`src/rtl/ring_link_arbiter_pkg.sv`:
```
// rtl/ring_link_arbiter_pkg.sv - shared ring link beat type and link arbiter defaults
//
// Purpose: ring beat type plus the burst and FIFO defaults shared by both
//          link directions (left, right) of a cluster's ring router.
// Ports:   none (package).
package ring_link_arbiter_pkg;

  typedef logic [7:0] remote_data_t;

  localparam int unsigned RingMaxFwdBurst   = 4;
  localparam int unsigned RingLinkFifoDepth = 2;

endpackage

```
`src/rtl/ring_link_arbiter_fifo.sv`:
```
// rtl/ring_link_arbiter_fifo.sv - registered (non fall-through) FIFO for the ring link output
//
// Purpose: circular-buffer FIFO. A pushed beat becomes visible on data_o the
//          cycle after the push, which cuts the link combinationally.
// Ports:
//   clk_i, rst_ni    clock, asynchronous active-low reset
//   flush_i          synchronous clear of all entries
//   push_i, data_i   write request and beat (ignored when full)
//   pop_i            read request (ignored when empty)
//   data_o           head entry
//   full_o, empty_o  occupancy flags
module ring_link_arbiter_fifo #(
  parameter int unsigned Depth  = 2,
  parameter type         data_t = logic
) (
  input  logic  clk_i,
  input  logic  rst_ni,
  input  logic  flush_i,
  input  logic  push_i,
  input  data_t data_i,
  input  logic  pop_i,
  output data_t data_o,
  output logic  full_o,
  output logic  empty_o
);

  localparam int unsigned PtrW = (Depth > 1) ? $clog2(Depth) : 1;
  localparam int unsigned CntW = $clog2(Depth + 1);

  data_t           mem [Depth];
  logic [PtrW-1:0] rd_ptr;
  logic [PtrW-1:0] wr_ptr;
  logic [CntW-1:0] count;
  logic            do_push;
  logic            do_pop;

  // Wrap explicitly so non-power-of-two depths work.
  function automatic logic [PtrW-1:0] next_ptr(input logic [PtrW-1:0] ptr);
    return (ptr == PtrW'(Depth - 1)) ? '0 : ptr + PtrW'(1);
  endfunction

  assign full_o  = (count == CntW'(Depth));
  assign empty_o = (count == '0);
  assign do_push = push_i && !full_o;
  assign do_pop  = pop_i && !empty_o;
  assign data_o  = mem[rd_ptr];

  always_ff @(posedge clk_i or negedge rst_ni) begin
    if (!rst_ni) begin
      rd_ptr <= '0;
      wr_ptr <= '0;
      count  <= '0;
      // Cleared storage keeps the head at zero while reset is held.
      for (int i = 0; i < int'(Depth); i++) mem[i] <= '0;
    end else if (flush_i) begin
      rd_ptr <= '0;
      wr_ptr <= '0;
      count  <= '0;
    end else begin
      if (do_push) begin
        mem[wr_ptr] <= data_i;
        wr_ptr      <= next_ptr(wr_ptr);
      end
      if (do_pop) rd_ptr <= next_ptr(rd_ptr);
      if (do_push && !do_pop)      count <= count + CntW'(1);
      else if (do_pop && !do_push) count <= count - CntW'(1);
    end
  end

endmodule

```
`src/rtl/ring_link_arbiter.sv`:
```
// rtl/ring_link_arbiter.sv - forwarded-priority ring link arbiter with anti-starvation burst limit
//
// Purpose: merges forwarded ring traffic and local slide-unit traffic onto one
//          outgoing ring link. Forwarded wins, but after MaxFwdBurst forwarded
//          grants with local waiting, local is forced through.
// Ports:
//   clk_i, rst_ni                     clock, asynchronous active-low reset
//   fwd_i, fwd_valid_i, fwd_ready_o   forwarded beat stream from neighbour router
//   loc_i, loc_valid_i, loc_ready_o   local beat stream from the slide unit
//   link_o, link_valid_o, link_ready_i  outgoing link to neighbour router
//   loc_starved_o                     pulse when local won only by the burst limit
module ring_link_arbiter
  import ring_link_arbiter_pkg::*;
#(
  parameter type         data_t      = remote_data_t,
  parameter int unsigned MaxFwdBurst = RingMaxFwdBurst,
  parameter int unsigned FifoDepth   = RingLinkFifoDepth
) (
  input  logic  clk_i,
  input  logic  rst_ni,
  input  data_t fwd_i,
  input  logic  fwd_valid_i,
  output logic  fwd_ready_o,
  input  data_t loc_i,
  input  logic  loc_valid_i,
  output logic  loc_ready_o,
  output data_t link_o,
  output logic  link_valid_o,
  input  logic  link_ready_i,
  output logic  loc_starved_o
);

  localparam int unsigned CntW = $clog2(MaxFwdBurst + 1);

  if (MaxFwdBurst < 1 || MaxFwdBurst > 15) begin : g_bad_burst
    $error("ring_link_arbiter: MaxFwdBurst must be in 1..15");
  end
  if (FifoDepth < 2) begin : g_bad_depth
    $error("ring_link_arbiter: FifoDepth must be at least 2");
  end

  logic [CntW-1:0] cnt;
  logic            full;
  logic            empty;
  logic            force_loc;
  logic            fwd_acc;
  logic            loc_acc;
  data_t           push_data;

  assign force_loc   = loc_valid_i && (cnt == CntW'(MaxFwdBurst));
  // Readies look at input valids only, never at link_ready_i, so no
  // combinational path runs around the ring.
  assign fwd_ready_o = !full && !force_loc;
  assign loc_ready_o = !full && (!fwd_valid_i || force_loc);

  assign fwd_acc       = fwd_valid_i && fwd_ready_o;
  assign loc_acc       = loc_valid_i && loc_ready_o;
  assign push_data     = loc_acc ? loc_i : fwd_i;
  assign loc_starved_o = loc_acc && force_loc && fwd_valid_i;
  assign link_valid_o  = !empty;

  // cnt counts forwarded grants taken while local is waiting; any local grant
  // or a withdrawn local request starts a fresh burst.
  always_ff @(posedge clk_i or negedge rst_ni) begin
    if (!rst_ni) begin
      cnt <= '0;
    end else if (loc_acc || !loc_valid_i) begin
      cnt <= '0;
    end else if (fwd_acc && (cnt != CntW'(MaxFwdBurst))) begin
      cnt <= cnt + CntW'(1);
    end
  end

  ring_link_arbiter_fifo #(
    .Depth  (FifoDepth),
    .data_t (data_t)
  ) i_link_fifo (
    .clk_i   (clk_i),
    .rst_ni  (rst_ni),
    .flush_i (1'b0),
    .push_i  (fwd_acc || loc_acc),
    .data_i  (push_data),
    .pop_i   (link_ready_i),
    .data_o  (link_o),
    .full_o  (full),
    .empty_o (empty)
  );

  a_one_ready: assert property (@(posedge clk_i) disable iff (!rst_ni)
    !(fwd_valid_i && loc_valid_i && fwd_ready_o && loc_ready_o));

  a_link_stable: assert property (@(posedge clk_i) disable iff (!rst_ni)
    (link_valid_o && !link_ready_i) |=> $stable(link_o));

endmodule

```
`config.mk`:
```
export PLATFORM = asap7
export DESIGN_NAME = ring_link_arbiter
export DESIGN_NICKNAME = d
export VERILOG_FILES = /design/src/rtl/ring_link_arbiter_pkg.sv /design/src/rtl/ring_link_arbiter_fifo.sv /design/src/rtl/ring_link_arbiter.sv
export SDC_FILE = /design/constraint.sdc
export NUM_CORES = 1
export LEC_CHECK = 0
export BUFFER_PORTS_ARGS = -buffer_cell BUFx2_ASAP7_75t_R
export CAP_MARGIN = 0
export CORE_MARGIN = 3
export CORE_UTILIZATION = 40
export CORNER = BC
export DETAILED_ROUTE_END_ITERATION = 8
export SLEW_MARGIN = 5
export SYNTH_ARGS = -nofsm -noshare
export SYNTH_HDL_FRONTEND = slang
export SYNTH_SLANG_ARGS = --single-unit
```
`constraint.sdc`:
```
# times in ps, capacitances in fF
create_clock -name clk_i -period 207 [get_ports clk_i]
set_clock_uncertainty 20 [all_clocks]
set_input_delay 0 -clock clk_i [delete_from_list [all_inputs] [get_ports clk_i]]
set_output_delay 0 -clock clk_i [all_outputs]
set_load 5 [all_outputs]
```
Word-level counts from Yosys, hierarchy flattened
Cells that the tools add are included.

Muxes and demuxes: 13. $lt $le $gt $ge: 3. Add/sub/neg operators: 5. Reductions and logical operators: 26. Eq/ne operators: 3. Bitwise operators: 2.

Operators by type and width (number): 8-bit 2-to-1 mux (5); 16-bit bitwise mux (1); 1-bit logical AND (13); 8-bit demux with 1-bit select (1); 1-bit zero test (7); 3-bit 2-to-1 mux (2); 2-bit greater-or-equal comparator, second input constant (2); 2-bit 2-to-1 mux (2); 1-bit NOT with 2-bit output (2); 2-bit nonzero test (2); 3-bit by 1-bit adder with 3-bit output, second input constant (1); 3-bit == test, second input constant (1); 1-bit logical OR (3); 3-bit inequality test, second input constant (1); 1-bit adder, second input constant (2); 2-bit by 1-bit adder with 2-bit output, second input constant (1); 2-bit == test, second input constant (1); 2-bit zero test (1); 2-bit by 1-bit less-than comparator with 1-bit output, second input constant (1); 1-bit 2-to-1 mux (2); 2-bit by 1-bit subtractor with 2-bit output, second input constant (1).

Output and inout port bits: 12. Flip-flop bits (word level): 23.

Longest topological paths before layout
Gate-level depths: netlist of run 1.

Depth in word-level cells: 11. Depth in mapped cells: 6.

Cells and area by module
From an unflattened synthesis of run 1, not the netlist that was laid out.

Cells, all modules: 167. Area total of the unflattened synthesis: 21.593 um^2.

Modules (own cells, without submodules): ring_link_arbiter_fifo (cells each 117, instances 1, area each 15.892 um^2); ring_link_arbiter (cells each 50, instances 1, area each 5.701 um^2).

Worst setup path before layout of run 1
No wires, ideal clock.

Path type: reg2reg. Start point: register i_link_fifo.count[1]. End point: register i_link_fifo.mem[6] (netlist name). Setup slack: 15.7 ps. Buffers on the path: 2. Data required time: 172.2 ps. Stages on the path, launching flop included: 7. Arrival: 156.6 ps. Library setup time: 14.8 ps. Cell sequence: DFFASRHQNx1 > INVx3 > AO221x1 > BUFx6f > BUFx3 > OR2x2 > OA211x2.

Cells in the longest elaborated chain, start to end: 6. Elaborated cells between the ends (all ways): 10. Classes of those cells: eq/ne: 1; mux: 2; reduce/logical: 7.

Ends and longest elaborated chain: start, declared (line ring_link_arbiter_fifo.sv:33) `logic [CntW-1:0] count;`; start signal, assigned (line ring_link_arbiter_fifo.sv:65) `if (do_push && !do_pop) count <= count + CntW'(1);`; start signal, assigned (line ring_link_arbiter_fifo.sv:66) `else if (do_pop && !do_push) count <= count - CntW'(1);`; 2-bit == test (*) (line ring_link_arbiter_fifo.sv:42) `assign full_o = (count == CntW'(Depth));`; 1-bit zero test (*) (line ring_link_arbiter_fifo.sv:44, ring_link_arbiter.sv:53, ring_link_arbiter.sv:54); 1-bit logical AND, on equally long branches (line ring_link_arbiter.sv:54, ring_link_arbiter.sv:53); 1-bit logical AND, on equally long branches (line ring_link_arbiter.sv:57, ring_link_arbiter.sv:56); 8-bit 2-to-1 mux or 1-bit logical OR (tied branches) (line ring_link_arbiter.sv:58, ring_link_arbiter.sv:81); 16-bit bitwise mux or 1-bit logical AND (tied branches) (line ring_link_arbiter_fifo.sv:61, ring_link_arbiter_fifo.sv:44); end signal, assigned by index (line ring_link_arbiter_fifo.sv:61) `mem[wr_ptr] <= data_i;`; end, declared (line ring_link_arbiter_fifo.sv:30) `data_t mem [Depth];`.

Mark *: on every way between the ends. The rest lies on a longest branch, timed or not. A chain may end at the register's enable or synchronous reset.

Worst setup path after layout of run 1
Start point: register i_link_fifo.count[1]. End point: register i_link_fifo.mem[4] (netlist name).

Same word-level chain as after synthesis.

==> metrics.md, run 1 <==
| Metric | Value |
|---|---|
| Area of the multi-input gates | 11.8 um2 |
| Post-Place Cell Area | 26.8 um2 |
| Ranking of synthesized cells by area | DFFASRHQNx1 39%, NAND2x1 11%, OA211x2 8.4%, OR4x1 7.3%, OR2x2 6.7% |
| Final period utilization | 97.3% |
| Layout area overhead | 41.0% |
| Top cell type's share of synthesized area | 39.2% |
| RSZ-0062 raised after global routing | no |
| Power Total | between 0.001 and 0.0015 W |
| Max Cap Viol | 0 |
| PortBufs | 32 |
| Peak VDD IR | around 5.6 mV |
| Routability Congestion | 0.538 |
| IO Pins | 33 |
| Die H | 13.5 um |
| Die ar. | 181 um2 |
| Final Cell Area | 31.4 um2 |
| TritonRoute pass-1 iters | 2 |
| CORE AREA | 51.9 um2 |
| Detail Route Antenna Nets | 0 |
| Post-Synthesis Cell Area | 22.2 um2 |
| Status | finished with violations |
| Initial Util | 42.8% |
| Final HPWL DP | approximately 400 um |
| Filler Cells Inserted | 280 |
| CTS tree | done |
| Crit-path max FO | 25 |
| Finished Core Util | 60.4% |
| Synth top cells by count | 27 x NAND2x1, 23 x DFFASRHQNx1, 17 x OR2x2, 16 x OA211x2, 16 x OR4x1 |
| Violated checks | negative hold slack |
| Via count of the first global-routing pass | between 1.5k and 2k |
| First-pass GRT wire length | 872 um |
| Root Driver | BUFx2 |
| Post-Route WL | 574 um |
| Final Slew Violations | 0 |
| WHS | -0.348 ps |
| Via count | 1927 |
| Max Freq | 4970 MHz |
| Top layer in use | M5 |
| Min Tclk post-route | 201 ps |
| Worst EP arrival | 206 ps |
| Die X-Extent | 13.5 um |
| Worst Tran Pin Value | 74.5 ps |
| H-tree depth | 1 |
| CP startpoint | i_link_fifo.count[1] |
| Routed len/inst | 1.73 um |
| Setup Buffers After CTS | 0 |
| Row cnt | 26 |
| Worst setup EP type | flip-flop |
| # diodes | 0 |
| Slew headroom | about three quarters |
| Largest net degree at the start of global routing | 26 |
| Most common cell in the synthesized netlist | NAND2x1 |
| Fin nets | 301 |
| Worst r2r src | i_link_fifo.count[1] |
| Hold Vio Cnt, Final | 1 |
| Worst hold path class | input port to flip-flop |
| Worst-Skew Late Latency | 36 ps |
| Leading area contributor after synthesis | DFFASRHQNx1 |
| Max Root-Sink Buffers | 2 |
| Critical path type | flip-flop to flip-flop |
| GRT Total Usage | 3.67% |
| Total grt overflow | 0 |
| Register area share after synthesis | between 30% and 40% |
| Synth Flop Type | DFFASRHQNx1 |
| Avg Vias per Cell | 5.82 |
| DR WL M4 | 57 um |
| Cell leakage power | 16.9 nW |
| Hold path startpoint | fwd_i[6] |
| Num CTS Buffers | 3 |
| Yosys Warn Count | 1 |
| Synthesized netlist cell count | 166 |
| Post-synth ARST share | 100% |
| Avg Synthesized Cell Area | between 0.1 and 0.15 um2 |
| DRT iter0 DRCs | 65 |
| DRC violations left | 0 |
| Register bit total from synthesis | 23 |
| Wl on M2 | 210 um |
| DR WL M3 | 274 um |
| Setup tns final | 0 ps |
| Share of layout cells above drive strength 1 | a little under three fifths |
| CTS sink count | 23 |
| Final setup vio count | 0 |
| Synth unique cells | 27 |
| Worst-path clk slew | 30 ps |
| CP Launch Type | flip-flop |
| Pwr dens | 33300 nW/um2 |
| FF+latch area | 8.72 um2 |
| Critical Path RT | 211 ps |
## repair_timing
action                                 in CTS  in global routing
hold buffers                               54                  2
resized for setup                           0                  1
setup endpoints to repair                   0                 16
endpoints found under the hold margin      46                  3
## per-layer routing
layer  vias to the layer above  GRT usage, %
M1                         775             -
M2                        1014          7.31
M3                         115          7.40
M4                          23          1.62
M5                           0          1.49
M6                           0             0
M7                           -             0
## placed cells by master (no fill, tap or decap), types with 2 or more instances in the layout
cell type / synthesis / routed
BUFx2: 5 / 92
AND2x2: 5 / 5
AO221x1: 2 / 3
NOR2x1: 6 / 5
OAI21x1: 2 / 2
INVx1: 14 / 14
BUFx6f: 2 / 2
XNOR2x2: 3 / 3
BUFx3: 3 / 7
OA211x2: 16 / 16
TIEHIx1: 1 / 23
OR2x2: 17 / 17
AND3x1: 2 / 2
DFFASRHQNx1: 23 / 23
OR4x1: 16 / 16
AO21x1: 3 / 3
NAND2x1: 27 / 27
OA21x2: 10 / 10
## registers in the layout, summed over array words and instances, names as in the netlist
register            flops
i_link_fifo.mem        16
i_link_fifo.wr_ptr      1
i_link_fifo.count       2
cnt                     3
i_link_fifo.rd_ptr      1
## power breakdown
group          internal (W)  leakage (nW)  total [W]  switching (W)
clock network     0.0000260         0.174  0.0000783      0.0000523
registers          0.000269          2.75   0.000331      0.0000615
logic              0.000321          14.0   0.000635       0.000313
total              0.000617          16.9    0.00104       0.000427
## through the flow
stage | std cells | worst slack (ps)
4_1_cts | 328 | 1.02
2_1_floorplan | 188 | 15.7
5_1_grt | 331 | 2.89
6_report | 331 | 5.66
3_5_place_dp | 270 | 4.60
3_3_place_gp | 270 | 8.66
## worst paths after layout
path / endpoint / slack (ps) / depth (start not counted)
max: i_link_fifo.mem[4] / 6 / 6
min in group asynchronous: i_link_fifo.mem[0] / 7 / 6
min reg2reg: cnt[2] / 34 / 2
min: i_link_fifo.mem[14] / -0.3 / 5
max reg2reg: i_link_fifo.mem[4] / 6 / 6
max in group asynchronous: cnt[2] / 141 / 6
## cells by family after synthesis
group | share of synthesized area, %
AO/OA/AOI/OAI | 19.2
XOR/XNOR | 2.16
flip-flops | 39.2
buffers and inverters | 8.65
other | 0.197
AND/OR/NAND/NOR | 30.6
## critical path: stages (launching register included)
cell and delay, ps:
DFFASRHQNx1 54, INVx3 12, AO221x1 24, BUFx6f 19, OR2x2 21, BUFx2 12, OA211x2 18
## cell type report
type | count | share of cell area (%)
clock buffers | 4 | 0.930
inverters | 16 | 2.37
multi-input cells | 116 | 37.5
flip-flops and latches | 23 | 27.8
well taps | 52 | 4.83
tie cells | 23 | 3.21
repair buffers | 97 | 23.3
Note: power is estimated with default switching activity, not from simulation.
==> run 2, diff against run 1 <==
--- a/config.mk
+++ b/config.mk
@@ -8,4 +8,5 @@
 export BUFFER_PORTS_ARGS = -buffer_cell BUFx2_ASAP7_75t_R
 export CAP_MARGIN = 0
+export CORE_ASPECT_RATIO = 0.75
 export CORE_MARGIN = 3
 export CORE_UTILIZATION = 40
@@ -16,2 +17,3 @@
 export SYNTH_HDL_FRONTEND = slang
 export SYNTH_SLANG_ARGS = --single-unit
+export TNS_END_PERCENT = 5
--- a/constraint.sdc
+++ b/constraint.sdc
@@ -4,3 +4,3 @@
 set_input_delay 0 -clock clk_i [delete_from_list [all_inputs] [get_ports clk_i]]
 set_output_delay 0 -clock clk_i [all_outputs]
-set_load 5 [all_outputs]
+set_load 0.5 [all_outputs]
==> metrics.md, run 2 (synthesis gave the netlist of run 1 again) <==
| Metric | Value |
|---|---|
| Worst hold path class | input port to flip-flop |
| DR WL M4 | 68 um (+19%) |
| H-tree depth | 1 (unchanged) |
| Largest net degree at the start of global routing | 26 (unchanged) |
| Final std cells w/o fill | 331 (unchanged) |
| Worst setup EP type | flip-flop |
| Max FFs per register | 16 (unchanged) |
| Fin nets | 307 (+2.0%) |
| Setup tns final | 0 ps (unchanged) |
| Pwr dens | 31100 nW/um2 (-6.4%) |
| Die H | 12.5 um (-7.4%) |
| Routability Congestion | 0.517 (-3.7%) |
| WHS | 3.88 ps (+4.23 ps) |
| Cell leakage power | 17.4 nW (+2.6%) |
| Share of layout cells above drive strength 1 | 57.5% (+0.91 points) |
| Critical Path RT | 222 ps (+10 ps) |
| Top layer in use | M5 |
| Num CTS Buffers | 3 (unchanged) |
| Die ar. | 182 um2 (+0.50%) |
| Detail Route Antenna Nets | 0 (unchanged) |
| Hold Vio Cnt, Final | 0 (-1) |
| Via count of the first global-routing pass | 1877 (+1.8%) |
| Root Driver | BUFx2 |
| Crit path largest cell delay | 54 ps (about the same) |
| Most common cell after layout, fill and taps aside | BUFx2 |
| Final setup vio count | 0 (unchanged) |
| DR WL M3 | 261 um (-4.7%) |
| RSZ-0062 raised after global routing | no |
| TritonRoute pass-1 iters | 4 (+2) |
| Max Cap Viol | 0 (unchanged) |
| Reg2reg path depth | 4 (-2) |
| Avg Vias per Cell | 6.09 (+4.6%) |
| Setup Buffers After CTS | 0 (unchanged) |
| Critical path, cell by cell | INVx1 -> AO221x1 -> OR4x1 -> OA211x2 |
| CP Launch Type | flip-flop |
| Power Total | 0.000987 W (-5.4%) |
| CTS tree | done |
| Worst-Skew Late Latency | 36 ps (about the same) |
| Worst Tran Pin Value | 86.3 ps (+11.8 ps) |
| Slew headroom | 73.0% (-3.7 points) |
| Number of cells after detailed placement | 262 (-3.0%) |
| Wl on M2 | 204 um (-2.9%) |
| Min Tclk post-route | 204 ps (+2.34 ps) |
| Critical path type | flip-flop to flip-flop |
| Routed len/inst | 1.74 um (+0.35%) |
| DRT iter0 DRCs | 52 (-20%) |
| Final Slew Violations | 0 (unchanged) |
| Fin worst setup slack | 3.32 ps (-2.34 ps) |
| CP max stage cell | AO221x1 |
| Peak VDD IR | 10.9 mV (+96%) |
| Row cnt | 23 (-12%) |
| GRT Total Usage | 3.69% (+0.011 points) |
| CTS sink count | 23 (unchanged) |
| Crit-path max FO | 12 (-52%) |
| Pre-CTS setup slack | 7.88 ps (+3.28 ps) |
| Max Root-Sink Buffers | 2 (unchanged) |
| Final period utilization | 98.4% (+1.1 points) |
| Initial Util | 41.7% (-1.1 points) |
| Die X-Extent | 14.6 um (+8.6%) |
| Via count | 2015 (+4.6%) |
| Post-Route WL | 576 um (+0.35%) |
| PortBufs | 32 (unchanged) |
| Worst EP arrival | 219 ps (+13 ps) |
| Commonest cells after routing, fill and taps aside | 99 x BUFx2, 27 x NAND2x1, 23 x DFFASRHQNx1, 23 x TIEHIx1, 17 x OR2x2 |
| CORE AREA | 53.3 um2 (+2.7%) |
| Worst-path clk slew | 30 ps (about the same) |
| Status | finished, final reports clean |
| Biggest regs | i_link_fifo.mem x16, cnt x3, i_link_fifo.count x2 |
| Max Freq | 4910 MHz (-1.1%) |
| Final HPWL DP | 384 um (-4.1%) |
| Layout area overhead | 42.5% |
| Biggest register | i_link_fifo.mem |
| First-pass GRT wire length | 881 um (+1.0%) |
| Total grt overflow | 0 (unchanged) |
| # diodes | 0 (unchanged) |
| DRC violations left | 0 (unchanged) |
| Hold Path Stages | 5 (unchanged) |
| IO Pins | 33 (unchanged) |
==> run 2: metal layers <==
layer  up-vias  GRT usage (%)
M2        1061           7.50
M6           0              0
M1         787              -
M7           -              0
M5           0           1.62
M3         139           7.05
M4          28           1.82
==> run 2: path summary, 6_finish.rpt <==
kind                               startpoint             endpoint  slack [ps]
hold reg to reg            i_link_fifo.wr_ptr   i_link_fifo.wr_ptr          35
hold / removal                       loc_i[0]   i_link_fifo.mem[8]           4
min in group asynchronous              rst_ni   i_link_fifo.rd_ptr           5
setup / recovery           i_link_fifo.wr_ptr  i_link_fifo.mem[11]           3
max in group asynchronous              rst_ni   i_link_fifo.mem[4]         141
setup reg to reg           i_link_fifo.wr_ptr  i_link_fifo.mem[11]           3
==> run 2: through the flow <==
stage | util [%] | cell area (um2)
floorplan | - | 23.2
global route | 59.4 | 31.7
finish | 59.4 | 31.7
detailed placement | 49.5 | 26.4
CTS | 59.1 | 31.5
global placement | 49.5 | 26.4
==> run 2: power by group <==
group | leakage (nW) | switching (W) | internal (W)
clock | 0.359 | 0.0000531 | 0.0000526
sequential | 2.75 | 0.0000627 | 0.000269
combinational | 14.3 | 0.000234 | 0.000315
==> run 2: what timing repair did <==
item	in CTS	in global routing
endpoints found under the setup margin	0	16
endpoints found under the hold margin	46	0
hold buffers	64	0
resized for setup	0	1
==> run 2: layout make-up <==
| class | instances | area (um2) |
|---|---|---|
| clock buffer | 4 | 0.452 |
| multi-input combinational | 116 | 11.8 |
| tie | 23 | 1.01 |
| timing repair buffer | 103 | 7.67 |
| fill | 316 | 21.6 |
| inverter | 16 | 0.744 |
| sequential | 23 | 8.72 |
| tap | 46 | 1.34 |
==> run 2: worst max-delay path: cells and delay by family (launching register included) <==
kind | cells | cell delay (ps)
buffers and inverters | 1 | 12
DFF | 1 | 53
AOI/OAI and AO/OA | 2 | 82
and+or+nand+nor | 1 | 33
==> run 3, diff against run 2 <==
==> constraint.sdc (replaced) <==
# times in ps, capacitances in fF
create_clock -name clk_i -period 207 [get_ports clk_i]
set_clock_uncertainty 20 [all_clocks]
set_input_delay 41.4 -clock clk_i [delete_from_list [all_inputs] [get_ports clk_i]]
set_output_delay 41.4 -clock clk_i [all_outputs]
set_load 0.5 [all_outputs]
==> metrics.md, run 3 (synthesis gave the netlist of run 1 again) <==
| Metric | Value |
|---|---|
| Clock share of power | 10.6% (about the same) |
| Crit path largest cell delay | 46 ps (-8 ps) |
| Max Freq | 4560 MHz (-7.1%) |
| PortBufs | 32 (unchanged) |
| Worst EP arrival | 158 ps (-61 ps) |
| Row cnt | 23 (unchanged) |
| Crit-path most repeated cell | BUFx3 |
| Die X-Extent | 14.6 um (unchanged) |
| Setup tns final | -73.0 ps (-73.0 ps) |
| R2R setup slack | 3 ps (about the same) |
| Fin worst setup slack | -12.2 ps (-15.5 ps) |
| Final Cell Area | 28.8 um2 (-9.0%) |
| Hold path startpoint | link_ready_i |
| RSZ-0062 raised after global routing | yes |
| Final HPWL DP | 404 um (+5.2%) |
| Sequential share of power | 33.2% (-0.4 points) |
| Status | finished with violations |
| TritonRoute pass-1 iters | 5 (+1) |
| Crit path buf inv count | 3 (+2) |
| CP endpoint | fwd_ready_o |
| FF-to-FF End | i_link_fifo.mem[10] |
| Final period utilization | 106% (+7.5 points) |
| Max FFs per register | 16 (unchanged) |
| Worst-path clk slew | 31 ps (about the same) |
| Biggest regs | i_link_fifo.mem x16, cnt x3, i_link_fifo.count x2 |
| Die ar. | 182 um2 (unchanged) |
| Crit-path max FO | 3 (-9) |
| CP startpoint | cnt[1] |
| Critical path, cell by cell | BUFx3 -> AND4x2 -> BUFx6f -> NOR2x2 -> BUFx3 |
| Peak VDD IR | 12.4 mV (+14%) |
| Final Slew Violations | 0 (unchanged) |
| IO Pins | 33 (unchanged) |
| Via count | 1735 (-14%) |
| Slew headroom | 75.9% (+2.9 points) |
| Crit-path leading delay family | flip-flops |
| H-tree depth | 1 (unchanged) |
| CTS sink count | 23 (unchanged) |
| Die H | 12.5 um (unchanged) |
| CORE AREA | 53.3 um2 (unchanged) |
| Num CTS Buffers | 3 (unchanged) |
| Biggest register | i_link_fifo.mem |
| Routability Congestion | 0.522 (+0.95%) |
| Via count of the first global-routing pass | 1667 (-11%) |
| Most common cell after layout, fill and taps aside | BUFx2 |
| Worst r2r src | i_link_fifo.count[1] |
| Psw | 0.000347 W (-0.80%) |
| Worst hold path class | input port to flip-flop |
| Final setup vio count | 10 (+10) |
| Max Root-Sink Buffers | 2 (unchanged) |
| Violated checks | negative setup slack |
| Min Tclk post-route | 219 ps (+15.5 ps) |
| DRT iter0 DRCs | 19 (-63%) |
| DRC violations left | 0 (unchanged) |
| Critical path type | flip-flop to primary output |
| Pre-CTS setup slack | -7.96 ps (-15.8 ps) |
| Detail Route Antenna Nets | 0 (unchanged) |
| CTS tree | done |
| Post-Place Cell Area | 26.8 um2 (+1.4%) |
| Hold Vio Cnt, Final | 0 (unchanged) |
| Worst-Skew Late Latency | 37 ps (about the same) |
| P_int | 0.000652 W (+2.3%) |
| # diodes | 0 (unchanged) |
| Commonest cells after routing, fill and taps aside | 34 x BUFx2, 26 x NAND2x1, 23 x DFFASRHQNx1, 23 x TIEHIx1 |
| Critical Path RT | 146 ps (-76 ps) |
| Cell leakage power | 16.5 nW (-4.8%) |
| CP Launch Type | flip-flop |
| Worst Tran Pin Value | 77.1 ps (-9.26 ps) |
| Layout area overhead | 29.6% |
| Switching Share | 34.7% (-0.70 points) |
| FF+latch area | 8.72 um2 (unchanged) |
| Routed len/inst | 1.88 um (+8.0%) |
| Initial Util | 41.7% (unchanged) |
| CP max stage cell | DFFASRHQNx1 |
| GRT Total Usage | 3.57% (-0.11 points) |
| First-pass GRT wire length | 839 um (-4.8%) |
| Avg Vias per Cell | 6.15 (+1.1%) |
| Power Total | 0.000999 W (+1.2%) |
| Share of layout cells above drive strength 1 | 50.4% (-7.1 points) |
| Largest net degree at the start of global routing | 24 (-7.7%) |
| Area of the multi-input gates | 11.8 um2 (+0.37%) |
| Filler Cells Inserted | 315 (-0.32%) |
| Reg2reg path depth | 6 (+2) |
| Pwr dens | 34600 nW/um2 (+11%) |
| Worst setup EP type | primary output |
| Post-Route WL | 530 um (-8.0%) |
| Worst path depth | 5 (+1) |
| Total grt overflow | 0 (unchanged) |
| Fin nets | 258 (-16%) |
| Power share of the combinational group | 56.3% (+0.7 points) |
| Max Cap Viol | 0 (unchanged) |
| Root Driver | BUFx2 |
[run 3: worst min path at each step]
stage	to	cells after the start
2_1_floorplan	cnt[0]	0
3_3_place_gp	i_link_fifo.wr_ptr	2
3_5_place_dp	i_link_fifo.wr_ptr	2
4_1_cts	i_link_fifo.count[1]	2
5_1_grt	i_link_fifo.count[1]	3
6_report	i_link_fifo.count[1]	3
[run 3: timing repair]
item	in CTS	in global routing
endpoints found under the setup margin	16	26
pin swaps	7	7
setup buffers	6	5
hold buffers	1	1
hold endpoints to repair	23	2
gates resized for setup	10	2
[run 3: layout make-up]
cell class,instances,share of cell area (%)
Clock buffer,4,1.57
Inverter,16,2.58
Multi-Input combinational cell,115,41.0
Sequential cell,23,30.2
Tap cell,46,4.65
Tie cell,23,3.49
Timing Repair Buffer,55,16.5
[run 3: stage by stage]
| step | std cells | hold slack [ps] | utilization (%) |
|---|---|---|---|
| 2_1_floorplan | 188 | 4.50 | - |
| 3_3_place_gp | 265 | 32.0 | 50.2 |
| 3_5_place_dp | 265 | 33.5 | 50.2 |
| 4_1_cts | 276 | 1.80 | 52.9 |
| 5_1_grt | 282 | 1.55 | 54.1 |
| 6_report | 282 | 3.33 | 54.1 |
[run 3: per-layer routing]
metal | up-vias | global-route usage, % | wire length (um)
M5 | 0 | 1.56 | 37
M3 | 98 | 6.33 | 225
M4 | 20 | 2.06 | 66
M6 | 0 | 0 | 0
M1 | 685 | - | -
M7 | - | 0 | 0
M2 | 932 | 7.60 | 200
[run 3: worst register-to-register path: stages, from the launching register on]
cell,delay (ps)
DFFASRHQNx1,53
INVx3,9
BUFx6f,13
AO221x2,34
BUFx6f,22
OR4x1,24
OA211x2,26
[run 3: power groups by stage]
stage               sequential, W  combinational, W  clock, W
floorplan                0.000328          0.000426         0
global placement         0.000336          0.000521         0
detailed placement       0.000336          0.000527         0
CTS                      0.000332          0.000558  0.000108
global route             0.000337          0.000594  0.000112
finish                   0.000331          0.000562  0.000106
